==> src/rtl/fir_ctrl_pkg.sv <==
// Shared types and defaults for the FIR coefficient sequencer.
package fir_ctrl_pkg;

  typedef enum logic [1:0] {
    IDLE  = 2'd0,
    LOAD  = 2'd1,
    FLUSH = 2'd2
  } state_t;

  localparam int DEF_NTAPS     = 7;
  localparam int DEF_W         = 8;
  localparam int DEF_FLUSH_CYC = 7;

  // Extracts tap `tap` from a default-sized packed coefficient bus.
  function automatic logic [DEF_W-1:0] coef_slice(
    input logic [DEF_NTAPS*DEF_W-1:0] bus,
    input int unsigned                tap
  );
    return bus[tap*DEF_W +: DEF_W];
  endfunction

endpackage

==> src/rtl/fir_coef_bank.sv <==
// Shadow coefficient registers plus the atomic copy into the active bus.
module fir_coef_bank
  import fir_ctrl_pkg::*;
#(
  parameter int NTAPS = DEF_NTAPS,
  parameter int W     = DEF_W,
  parameter int IW    = $clog2(NTAPS + 1)
) (
  input  logic                 clk,
  input  logic                 rst_n,
  input  logic                 wr_en,
  input  logic [IW-1:0]        wr_idx,
  input  logic [W-1:0]         wr_data,
  input  logic                 commit,
  output logic [NTAPS*W-1:0]   coef_o
);

  logic [W-1:0]       shadow_q [NTAPS];
  logic [W-1:0]       shadow_d [NTAPS];
  logic [NTAPS*W-1:0] coef_q;
  logic [NTAPS*W-1:0] coef_d;

  // The commit sees the byte written on the same edge, so the last tap
  // lands in the active bus together with the six already held in shadow.
  always_comb begin
    coef_d = coef_q;
    for (int i = 0; i < NTAPS; i++) begin
      shadow_d[i] = (wr_en && (wr_idx == IW'(i))) ? wr_data : shadow_q[i];
      if (commit) begin
        coef_d[i*W +: W] = shadow_d[i];
      end
    end
  end

  always_ff @(posedge clk or negedge rst_n) begin
    if (!rst_n) begin
      for (int i = 0; i < NTAPS; i++) begin
        shadow_q[i] <= '0;
      end
      coef_q <= '0;
    end else begin
      for (int i = 0; i < NTAPS; i++) begin
        shadow_q[i] <= shadow_d[i];
      end
      coef_q <= coef_d;
    end
  end

  assign coef_o = coef_q;

endmodule

==> src/rtl/fir_coef_sequencer.sv <==
// Loads FIR taps over a byte handshake, commits them atomically, then
// zero-flushes the FIR delay line before real samples resume.
module fir_coef_sequencer
  import fir_ctrl_pkg::*;
#(
  parameter int NTAPS     = DEF_NTAPS,
  parameter int W         = DEF_W,
  parameter int FLUSH_CYC = DEF_FLUSH_CYC
) (
  input  logic                 clk,
  input  logic                 rst_n,
  input  logic                 cfg_start,
  input  logic                 cfg_valid,
  input  logic [W-1:0]         cfg_data,
  output logic                 cfg_ready,
  input  logic                 sample_valid,
  input  logic [W-1:0]         sample_in,
  output logic [W-1:0]         data_o,
  output logic                 data_valid_o,
  output logic [NTAPS*W-1:0]   coef_o,
  output logic                 busy,
  output logic                 load_done,
  output logic                 err
);

  localparam int IW = $clog2(NTAPS + 1);
  localparam int CW = $clog2(FLUSH_CYC + 1);

  state_t        state_q, state_d;
  logic [IW-1:0] idx_q, idx_d;
  logic [CW-1:0] cnt_q, cnt_d;
  logic          cfg_ready_q, cfg_ready_d;
  logic [W-1:0]  data_q, data_d;
  logic          dvld_q, dvld_d;
  logic          busy_q, busy_d;
  logic          load_done_q, load_done_d;
  logic          err_q, err_d;

  logic          xfer;
  logic          wr_en;
  logic          commit;

  always_comb begin
    state_d     = state_q;
    idx_d       = idx_q;
    cnt_d       = cnt_q;
    cfg_ready_d = cfg_ready_q;
    load_done_d = 1'b0;
    err_d       = 1'b0;
    wr_en       = 1'b0;
    commit      = 1'b0;
    xfer        = cfg_valid && cfg_ready_q;

    case (state_q)
      IDLE: begin
        if (cfg_start) begin
          state_d     = LOAD;
          idx_d       = '0;
          cfg_ready_d = 1'b1;
        end
      end
      LOAD: begin
        // A restart outranks a byte offered in the same cycle.
        if (cfg_start) begin
          idx_d = '0;
        end else if (xfer) begin
          wr_en = 1'b1;
          if (idx_q == IW'(NTAPS - 1)) begin
            commit      = 1'b1;
            idx_d       = '0;
            cnt_d       = CW'(FLUSH_CYC);
            state_d     = FLUSH;
            cfg_ready_d = 1'b0;
          end else begin
            idx_d = idx_q + 1'b1;
          end
        end
      end
      FLUSH: begin
        err_d = cfg_start;
        cnt_d = cnt_q - 1'b1;
        if (cnt_q <= CW'(1)) begin
          cnt_d       = '0;
          state_d     = IDLE;
          load_done_d = 1'b1;
        end
      end
      default: begin
        state_d     = IDLE;
        cfg_ready_d = 1'b0;
      end
    endcase

    busy_d = (state_d != IDLE);

    // Gate on the next state so the zero window starts right after commit.
    if (state_d == FLUSH) begin
      data_d = '0;
      dvld_d = 1'b0;
    end else begin
      data_d = sample_valid ? sample_in : '0;
      dvld_d = sample_valid;
    end
  end

  always_ff @(posedge clk or negedge rst_n) begin
    if (!rst_n) begin
      state_q     <= IDLE;
      idx_q       <= '0;
      cnt_q       <= '0;
      cfg_ready_q <= 1'b0;
      data_q      <= '0;
      dvld_q      <= 1'b0;
      busy_q      <= 1'b0;
      load_done_q <= 1'b0;
      err_q       <= 1'b0;
    end else begin
      state_q     <= state_d;
      idx_q       <= idx_d;
      cnt_q       <= cnt_d;
      cfg_ready_q <= cfg_ready_d;
      data_q      <= data_d;
      dvld_q      <= dvld_d;
      busy_q      <= busy_d;
      load_done_q <= load_done_d;
      err_q       <= err_d;
    end
  end

  fir_coef_bank #(
    .NTAPS (NTAPS),
    .W     (W),
    .IW    (IW)
  ) u_bank (
    .clk     (clk),
    .rst_n   (rst_n),
    .wr_en   (wr_en),
    .wr_idx  (idx_q),
    .wr_data (cfg_data),
    .commit  (commit),
    .coef_o  (coef_o)
  );

  assign cfg_ready    = cfg_ready_q;
  assign data_o       = data_q;
  assign data_valid_o = dvld_q;
  assign busy         = busy_q;
  assign load_done    = load_done_q;
  assign err          = err_q;

endmodule

==> config.mk <==
export PLATFORM = ihp-sg13g2
export DESIGN_NAME = fir_coef_sequencer
export DESIGN_NICKNAME = d
export VERILOG_FILES = /design/src/rtl/fir_ctrl_pkg.sv /design/src/rtl/fir_coef_bank.sv /design/src/rtl/fir_coef_sequencer.sv
export SDC_FILE = /design/constraint.sdc
export NUM_CORES = 1
export LEC_CHECK = 0
export ABC_CLOCK_PERIOD_IN_PS = 1400
export BUFFER_PORTS_ARGS = -buffer_cell sg13g2_buf_1
export CAP_MARGIN = 20
export CORE_MARGIN = 20
export CORE_UTILIZATION = 49
export CTS_BUF_LIST = sg13g2_buf_16
export CTS_CLUSTER_SIZE = 5
export DETAILED_ROUTE_END_ITERATION = 8
export GPL_ROUTABILITY_DRIVEN = 0
export HOLD_SLACK_MARGIN = 0.12
export PLACE_DENSITY_LB_ADDON = 0.15
export SETUP_SLACK_MARGIN = 0.3
export SYNTH_ARGS = -nofsm -noshare
export SYNTH_HDL_FRONTEND = slang
export SYNTH_SLANG_ARGS = --single-unit
==> constraint.sdc <==
create_clock -name clk -period 1.4 [get_ports clk]
set_clock_uncertainty 0.2 [all_clocks]
set_input_delay 0.28 -clock clk [delete_from_list [all_inputs] [get_ports clk]]
set_output_delay 0.28 -clock clk [all_outputs]
set_load 0.02 [all_outputs]
==> impl_metrics.toml, run 1 <==
[timing]
worstMarginPinSlew_ns = 0.259
maxSlewViolCount = 0
hold_slack_ns = 0.116
max_freq_mhz = 713
finalHoldViolations = 0
layout_setup_ws_ns = -0.00292
period_needed_ns = 1.40
post-route-period-util_pct = 100
drv_fanout = 1
slew-limit-headroom_pct = 89.7
rsz0062_at_grt = "true"
setup_viol = 1

[global_routing]
antenna_found_initial = 0
grt_pass1_vias = 3627
grt_start_max_net_pins = 17
grt_first_pass_wirelength_um = 26700
grt-ovfl-total = 0
grt_util_all_layers_pct = 7.94

[routing]
route.metal4.wl_um = 219
first_pass_iters = 4
post_drt_wl_per_cell_um = 32.1
drc_errors = 0
vias_per_cell = 5.83
drt_wl_total_um = 18000
metal2_length_um = 9920
drt_iter0_drc = 145
antenna_left = 0
dr_wl_metal3_um = 7820
num_vias = 3257

[yosys]
yosysTopAreaCell = "dfrbpq_1"
synth_top_area_share_pct = 70.0
synth.ff_latch_count = 125
synth-seq-area-share_pct = 70.0
syn_area_um2 = 8750
syn_nets = 325
yosys-top-cells-area = "dfrbpq_1 (70%), mux2_1 (22%), and2_1 (1.1%)"
synthCells = 304
synth_warnings = 1
synth_cell_types = 27
synth.avg_cell_area_um2 = 28.8

[setup_path]
critPathMaxFanout = 8
critical_path.endpoint_type = "register"
cp.arrival_ns = 1.36
critPathRequiredTime_ns = 1.36
cp-start-kind = "register"
worst-setup-path-type = "reg -> reg"

[die]
rows = 34
top_level_ports = 90
die_y_um = 174
tapCellCount = 0
initial_core_util_pct = 51.0
dieWidth_um = 174
core_area_um2 = 17100
die_area_um2 = 30200

[min_path]
hold_path_class = "reg -> reg"

[placement]
hpwl_um = 11000
portBuffers = 89

[finish]
layout.cells.most_common_list = "mux2_1 (103), buf_1 (93), dfrbpq_1 (92), buf_16 (56), buf_8 (43)"
fin_nets = 578
antenna_cells = 0
final_common_cell = "mux2_1"
drive_gt1_share_pct = 33.5
utilization_pct = 80.9
syn2layout_area_growth_pct = 58.5

[power_and_ir_drop]
power.total_mw = 12.9
leakagePower_nw = 393
ir_drop_uv = 9680
p_per_area_nw_per_um2 = 931

[clock_tree]
ctsRootBufferMaster = "buf_16"
cts.clk_slew.worst_paths_ns = 0.02
cts_tree = "built"
cts.path.max_buffers = 3
cts_htree_levels = 5
cts_buffers = 49
clk_latency_ns = 0.28
cts.sinks = 125

[status]
violations = "max-fanout violations, negative setup slack"
status = "finished, violations left"

[flow_run]
maxCapViolations = 0
-- power by group --
part	total [mW]	internal [mW]	switching, mW
Sequential	5.53	5.44	0.0912
Clock	6.67	5.07	1.61
Combinational	0.707	0.399	0.308
Total	12.9	10.9	2.01
-- per-stage QoR --
step	worst slack, ns	instances	area [um^2]	setup TNS, ns
2_1_floorplan	-0.0196	304	8960	-0.156
3_3_place_gp	-0.0881	441	9950	-3.54
3_5_place_dp	-0.124	441	9950	-5.50
4_1_cts	0.0304	549	13100	0
5_1_grt	-0.0644	559	13900	-0.946
6_report	-0.00292	559	13900	-0.00292
-- sequential cells by signal, indices dropped and copies added (netlist names) --
register,flops
cnt_q,3
cfg_ready,1
busy,1
data_valid_o,1
data_o,8
load_done,1
u_bank.coef_o,56
err,1
u_bank.shadow_q,48
state_q,2
idx_q,3
-- area by class of cell --
class | count | area (um^2)
clock buffer | 49 | 2220
clock inverter | 4 | 21.8
fill | 501 | 3270
inverter | 3 | 18.1
multi-input combinational | 162 | 2490
sequential | 125 | 6180
timing repair buffer | 216 | 2940
-- repair_timing --
action / CTS / global route
resized for setup: 38 / 111
pin swaps: 4 / 6
hold buffers: 30 / 1
endpoints found under the setup margin: 141 / 170
cloned: 0 / 0
setup buffers: 25 / 9
endpoints found under the hold margin: 31 / 1
-- routing by layer --
metal   track usage, %  vias up  share of wire, %
Metal1               -     1687                 -
Metal2            19.9     1532                55
Metal3            12.7       38                44
Metal4               0        0               1.2
Metal5               0        -                 0
-- synthesized netlist by cell type, drive strengths merged --
| library cell | count |
|---|---|
| nor2b | 3 |
| nand3 | 3 |
| nand2 | 8 |
| or4 | 1 |
| dfrbpq | 125 |
| nor2 | 3 |
| and3 | 2 |
| nor4 | 2 |
| buf | 14 |
| or3 | 1 |
| or2 | 1 |
| mux2 | 104 |
| nor3 | 4 |
| nand2b | 3 |
| inv | 3 |
| a21oi | 2 |
| and2 | 11 |
| a21o | 2 |
| nand3b | 2 |
| o21ai | 10 |
-- worst max-delay path, cell delays in order (launching register included) --
cell	delay, ns
dfrbpq_2	0.19
nand2_2	0.08
nor4_2	0.21
and3_1	0.19
buf_8	0.11
mux2_1	0.18
mux2_1	0.12
-- kinds of logic after synthesis --
family / Yosys count / share of synthesized area (%)
AO/OA/AOI/OAI: 14 / 1.53
buffers and inverters: 17 / 1.89
flip-flops: 125 / 70.0
multiplexers: 104 / 21.6
AND/OR/NAND/NOR: 44 / 5.06
-- path summary, 6_finish.rpt --
check | startpoint | endpoint | slack [ns] | cells past startpoint
setup / recovery | cfg_ready | u_bank.coef_o[27] | -0.003 | 6
hold / removal | u_bank.shadow_q[40] | u_bank.shadow_q[40] | 0.12 | 1
setup reg to reg | cfg_ready | u_bank.coef_o[27] | -0.003 | 6
hold reg to reg | u_bank.shadow_q[40] | u_bank.shadow_q[40] | 0.12 | 1
max in group asynchronous | rst_n | u_bank.coef_o[54] | 0.42 | 3
min in group asynchronous | rst_n | u_bank.shadow_q[29] | 0.22 | 3
(Power assumes the default switching activity.)
==> run 2: changes to the inputs <==
--- a/config.mk
+++ b/config.mk
@@ -5,11 +5,12 @@
 export SDC_FILE = /design/constraint.sdc
 export NUM_CORES = 1
 export LEC_CHECK = 0
+export ABC_AREA = 1
 export ABC_CLOCK_PERIOD_IN_PS = 1400
 export BUFFER_PORTS_ARGS = -buffer_cell sg13g2_buf_1
 export CAP_MARGIN = 20
 export CORE_MARGIN = 20
-export CORE_UTILIZATION = 49
+export CORE_UTILIZATION = 50
 export CTS_BUF_LIST = sg13g2_buf_16
 export CTS_CLUSTER_SIZE = 5
 export DETAILED_ROUTE_END_ITERATION = 8
==> run 2 against run 1 <==
  * The run still ends with max-fanout violations, negative setup slack unresolved
  * Sequential cell count is the same
  * Clock-buffer cell count unchanged
  * First-iteration DRC count grew to 2.6 times the previous value
==> impl_metrics.toml, run 2 <==
[yosys]
syn_nets = 599
syn_area_um2 = 10000
yosys-top-cells-area = "dfrbpq_1 (61%), nand2_1 (10%), nand3_1 (8.8%)"
synth-seq-area-share_pct = 61.1
synthCells = 578
synth.avg_cell_area_um2 = 17.3
synth_warnings = 1
yosysTopAreaCell = "dfrbpq_1"
yosys_most_used_dff = "dfrbpq_1"
synth_top_area_share_pct = 61.1
yosys-top-cells-count = "nand2_1 (144), dfrbpq_1 (125), nand3_1 (97)"
yosysMostFrequentCell = "nand2_1"
synth.ff_latch_count = 125
synth_cell_types = 24

[clock_tree]
cts_htree_levels = 5
ctsRootBufferMaster = "buf_16"
cts.sinks = 125
cts.path.max_buffers = 3
cts_buffers = 49
clk_latency_ns = 0.29
cts_tree = "built"
cts.clk_slew.worst_paths_ns = 0.02

[setup_path]
critPathRequiredTime_ns = 1.37
path_buf_inv = 2
worst-setup-path-type = "reg -> reg"
cp-start-kind = "register"
r2r_end = "u_bank.coef_o[43]"
crit_start = "idx_q[0]"
critical_path.endpoint_type = "register"
cpPeakStageDelay_ns = 0.25
reg2reg_depth = 7
crit_top_cell = "nand2_1"
cp_slowest_cell = "dfrbpq_1"
critPathMaxFanout = 8
cp.arrival_ns = 1.39
crit_chain = "inv_1 > nor2_2 > nand4_1 > buf_4 > nand2_1 > nand3_1 > nand2_1"
reg2reg_slack_ns = -0.02
timing.rr.start = "idx_q[0]"
cp_top_family = "simple AND/OR/NAND/NOR gates"

[power_and_ir_drop]
power.share.sequential_pct = 40.5
leakagePower_nw = 400
p_sw_mw = 2.49
pwr-share-comb_pct = 9.7
clockPowerShare_pct = 49.8
ir_drop_uv = 17800
p_per_area_nw_per_um2 = 813
internal_power_mw = 11.0
swShare_pct = 18.4

[timing]
period_needed_ns = 1.42
layout_setup_ws_ns = -0.0178
setup_viol = 3
max_freq_mhz = 705
post-route-period-util_pct = 101
worstMarginPinSlew_ns = 0.322
drv_fanout = 1
maxSlewViolCount = 0
rsz0062_at_grt = "true"
slew-limit-headroom_pct = 87.2
finalHoldViolations = 0
tns_ns = -0.0419

[finish]
antenna_cells = 0
largest_register_ffs = 56
layout.cells.most_common_list = "nand3_1 (97), nand2_1 (94), buf_1 (94), dfrbpq_1 (89), dlygate4sd3_1 (71)"
utilization_pct = 86.6
final_common_cell = "nand3_1"
fin_nets = 906
syn2layout_area_growth_pct = 66.0
drive_gt1_share_pct = 33.3

[global_routing]
grt_first_pass_wirelength_um = 35500
grt_start_max_net_pins = 17
grt_pass1_vias = 5119
grt-ovfl-total = 0
grt_util_all_layers_pct = 9.29
antenna_found_initial = 0

[routing]
antenna_left = 0
drt_iter0_drc = 378
drt_wl_total_um = 26900
drc_errors = 0
post_drt_wl_per_cell_um = 30.3
first_pass_iters = 4
vias_per_cell = 6.05
num_vias = 5363

[min_path]
hold_start = "u_bank.coef_o[21]"
hold_depth = 2
whs_endpoint = "u_bank.coef_o[21]"
hold_path_class = "reg -> reg"

[die]
die_y_um = 182
top_level_ports = 90
rows = 36
initial_core_util_pct = 52.2
core_area_um2 = 19200
die_area_um2 = 33000
dieWidth_um = 182
tapCellCount = 0

[placement]
hpwl_um = 14100
portBuffers = 89

[status]
status = "finished, violations left"
violations = "max-fanout violations, negative setup slack"

[flow_run]
maxCapViolations = 0
-- run 2: cell count changes in the layout (fill, tap and decap cells not counted), sizes merged, moves of 4 or more --
| cell | delta |
|---|---|
| nand2b | +14 |
| inv | +61 |
| nand4 | +4 |
| dlygate4sd3 | +40 |
| nand3 | +94 |
| nand2 | +147 |
| buf | +26 |
| nor2b | +6 |
| mux2 | -104 |
| nor2 | +8 |
| and2 | +37 |
-- run 2: layout make-up --
cell class              instances  area (um^2)
multi-input cells             363         3350
fillers                       482         2570
clock inverters                 4         21.8
clock buffers                  49         2220
flip-flops and latches        125         6190
inverters                      64          405
repair buffers                282         4450
-- run 2: logic make-up (layout without fill, tap and decap cells) --
group                  after synthesis  in the layout  synth area share, %
AOI/OAI and AO/OA                   16             16                 1.48
and+or+nand+nor                    347            347                 29.6
DFF                                125            125                 61.1
buffers and inverters               90            399                 7.78
-- run 2: worst register-to-register path, delay by kind of cell, from the launching register on --
kind | cells | stage delay (ns)
buffers and inverters | 2 | 0.27
DFF | 1 | 0.25
and+or+nand+nor | 5 | 0.59
-- run 2: metrics by stage --
stage | power (mW) | setup slack [ns] | hold slack [ns] | cell area (um^2) | instances
3_5_place_dp | 6.41 | -0.0492 | 0.0812 | 11400 | 716
5_1_grt | 13.8 | -0.106 | 0.146 | 16600 | 887
6_report | 13.5 | -0.0178 | 0.122 | 16600 | 887
4_1_cts | 13.2 | 0.127 | 0.122 | 15200 | 860
3_3_place_gp | 6.37 | -0.0292 | 0.0786 | 11400 | 716
2_1_floorplan | 6.09 | 0.160 | 0.0707 | 10300 | 578
-- run 2: power groups by stage --
stage               sequential, mW  combinational [mW]  clock (mW)
floorplan                     5.48               0.615           0
global placement              5.47               0.903           0
detailed placement            5.48               0.927           0
CTS                           5.45                1.09        6.71
global route                  5.50                1.40        6.92
finish                        5.47                1.31        6.73
-- run 2: worst max path at each step --
stage	slack [ns]	to	depth (start not counted)
floorplan	0.16	u_bank.coef_o[32]	8
global placement	-0.03	u_bank.coef_o[4]	9
detailed placement	-0.05	u_bank.coef_o[4]	9
CTS	0.13	u_bank.coef_o[18]	10
global route	-0.11	u_bank.coef_o[8]	7
finish	-0.02	u_bank.coef_o[43]	7
-- run 2: what timing repair did --
item,4_1_cts,5_1_grt
pin swaps,16,38
hold endpoints to repair,64,0
setup endpoints to repair,126,167
setup buffers,20,27
gates resized for setup,54,179
hold buffers,71,0
-- run 2: routing by layer --
| metal | track usage, % | part of all wire (%) | wire length, um | vias to the layer above |
|---|---|---|---|---|
| Metal1 | - | - | - | 2553 |
| Metal2 | 25.1 | 56 | 15200 | 2590 |
| Metal3 | 13.4 | 37 | 9960 | 218 |
| Metal4 | 0 | 6.5 | 1740 | 2 |
| Metal5 | 0 | 0.052 | 14 | - |
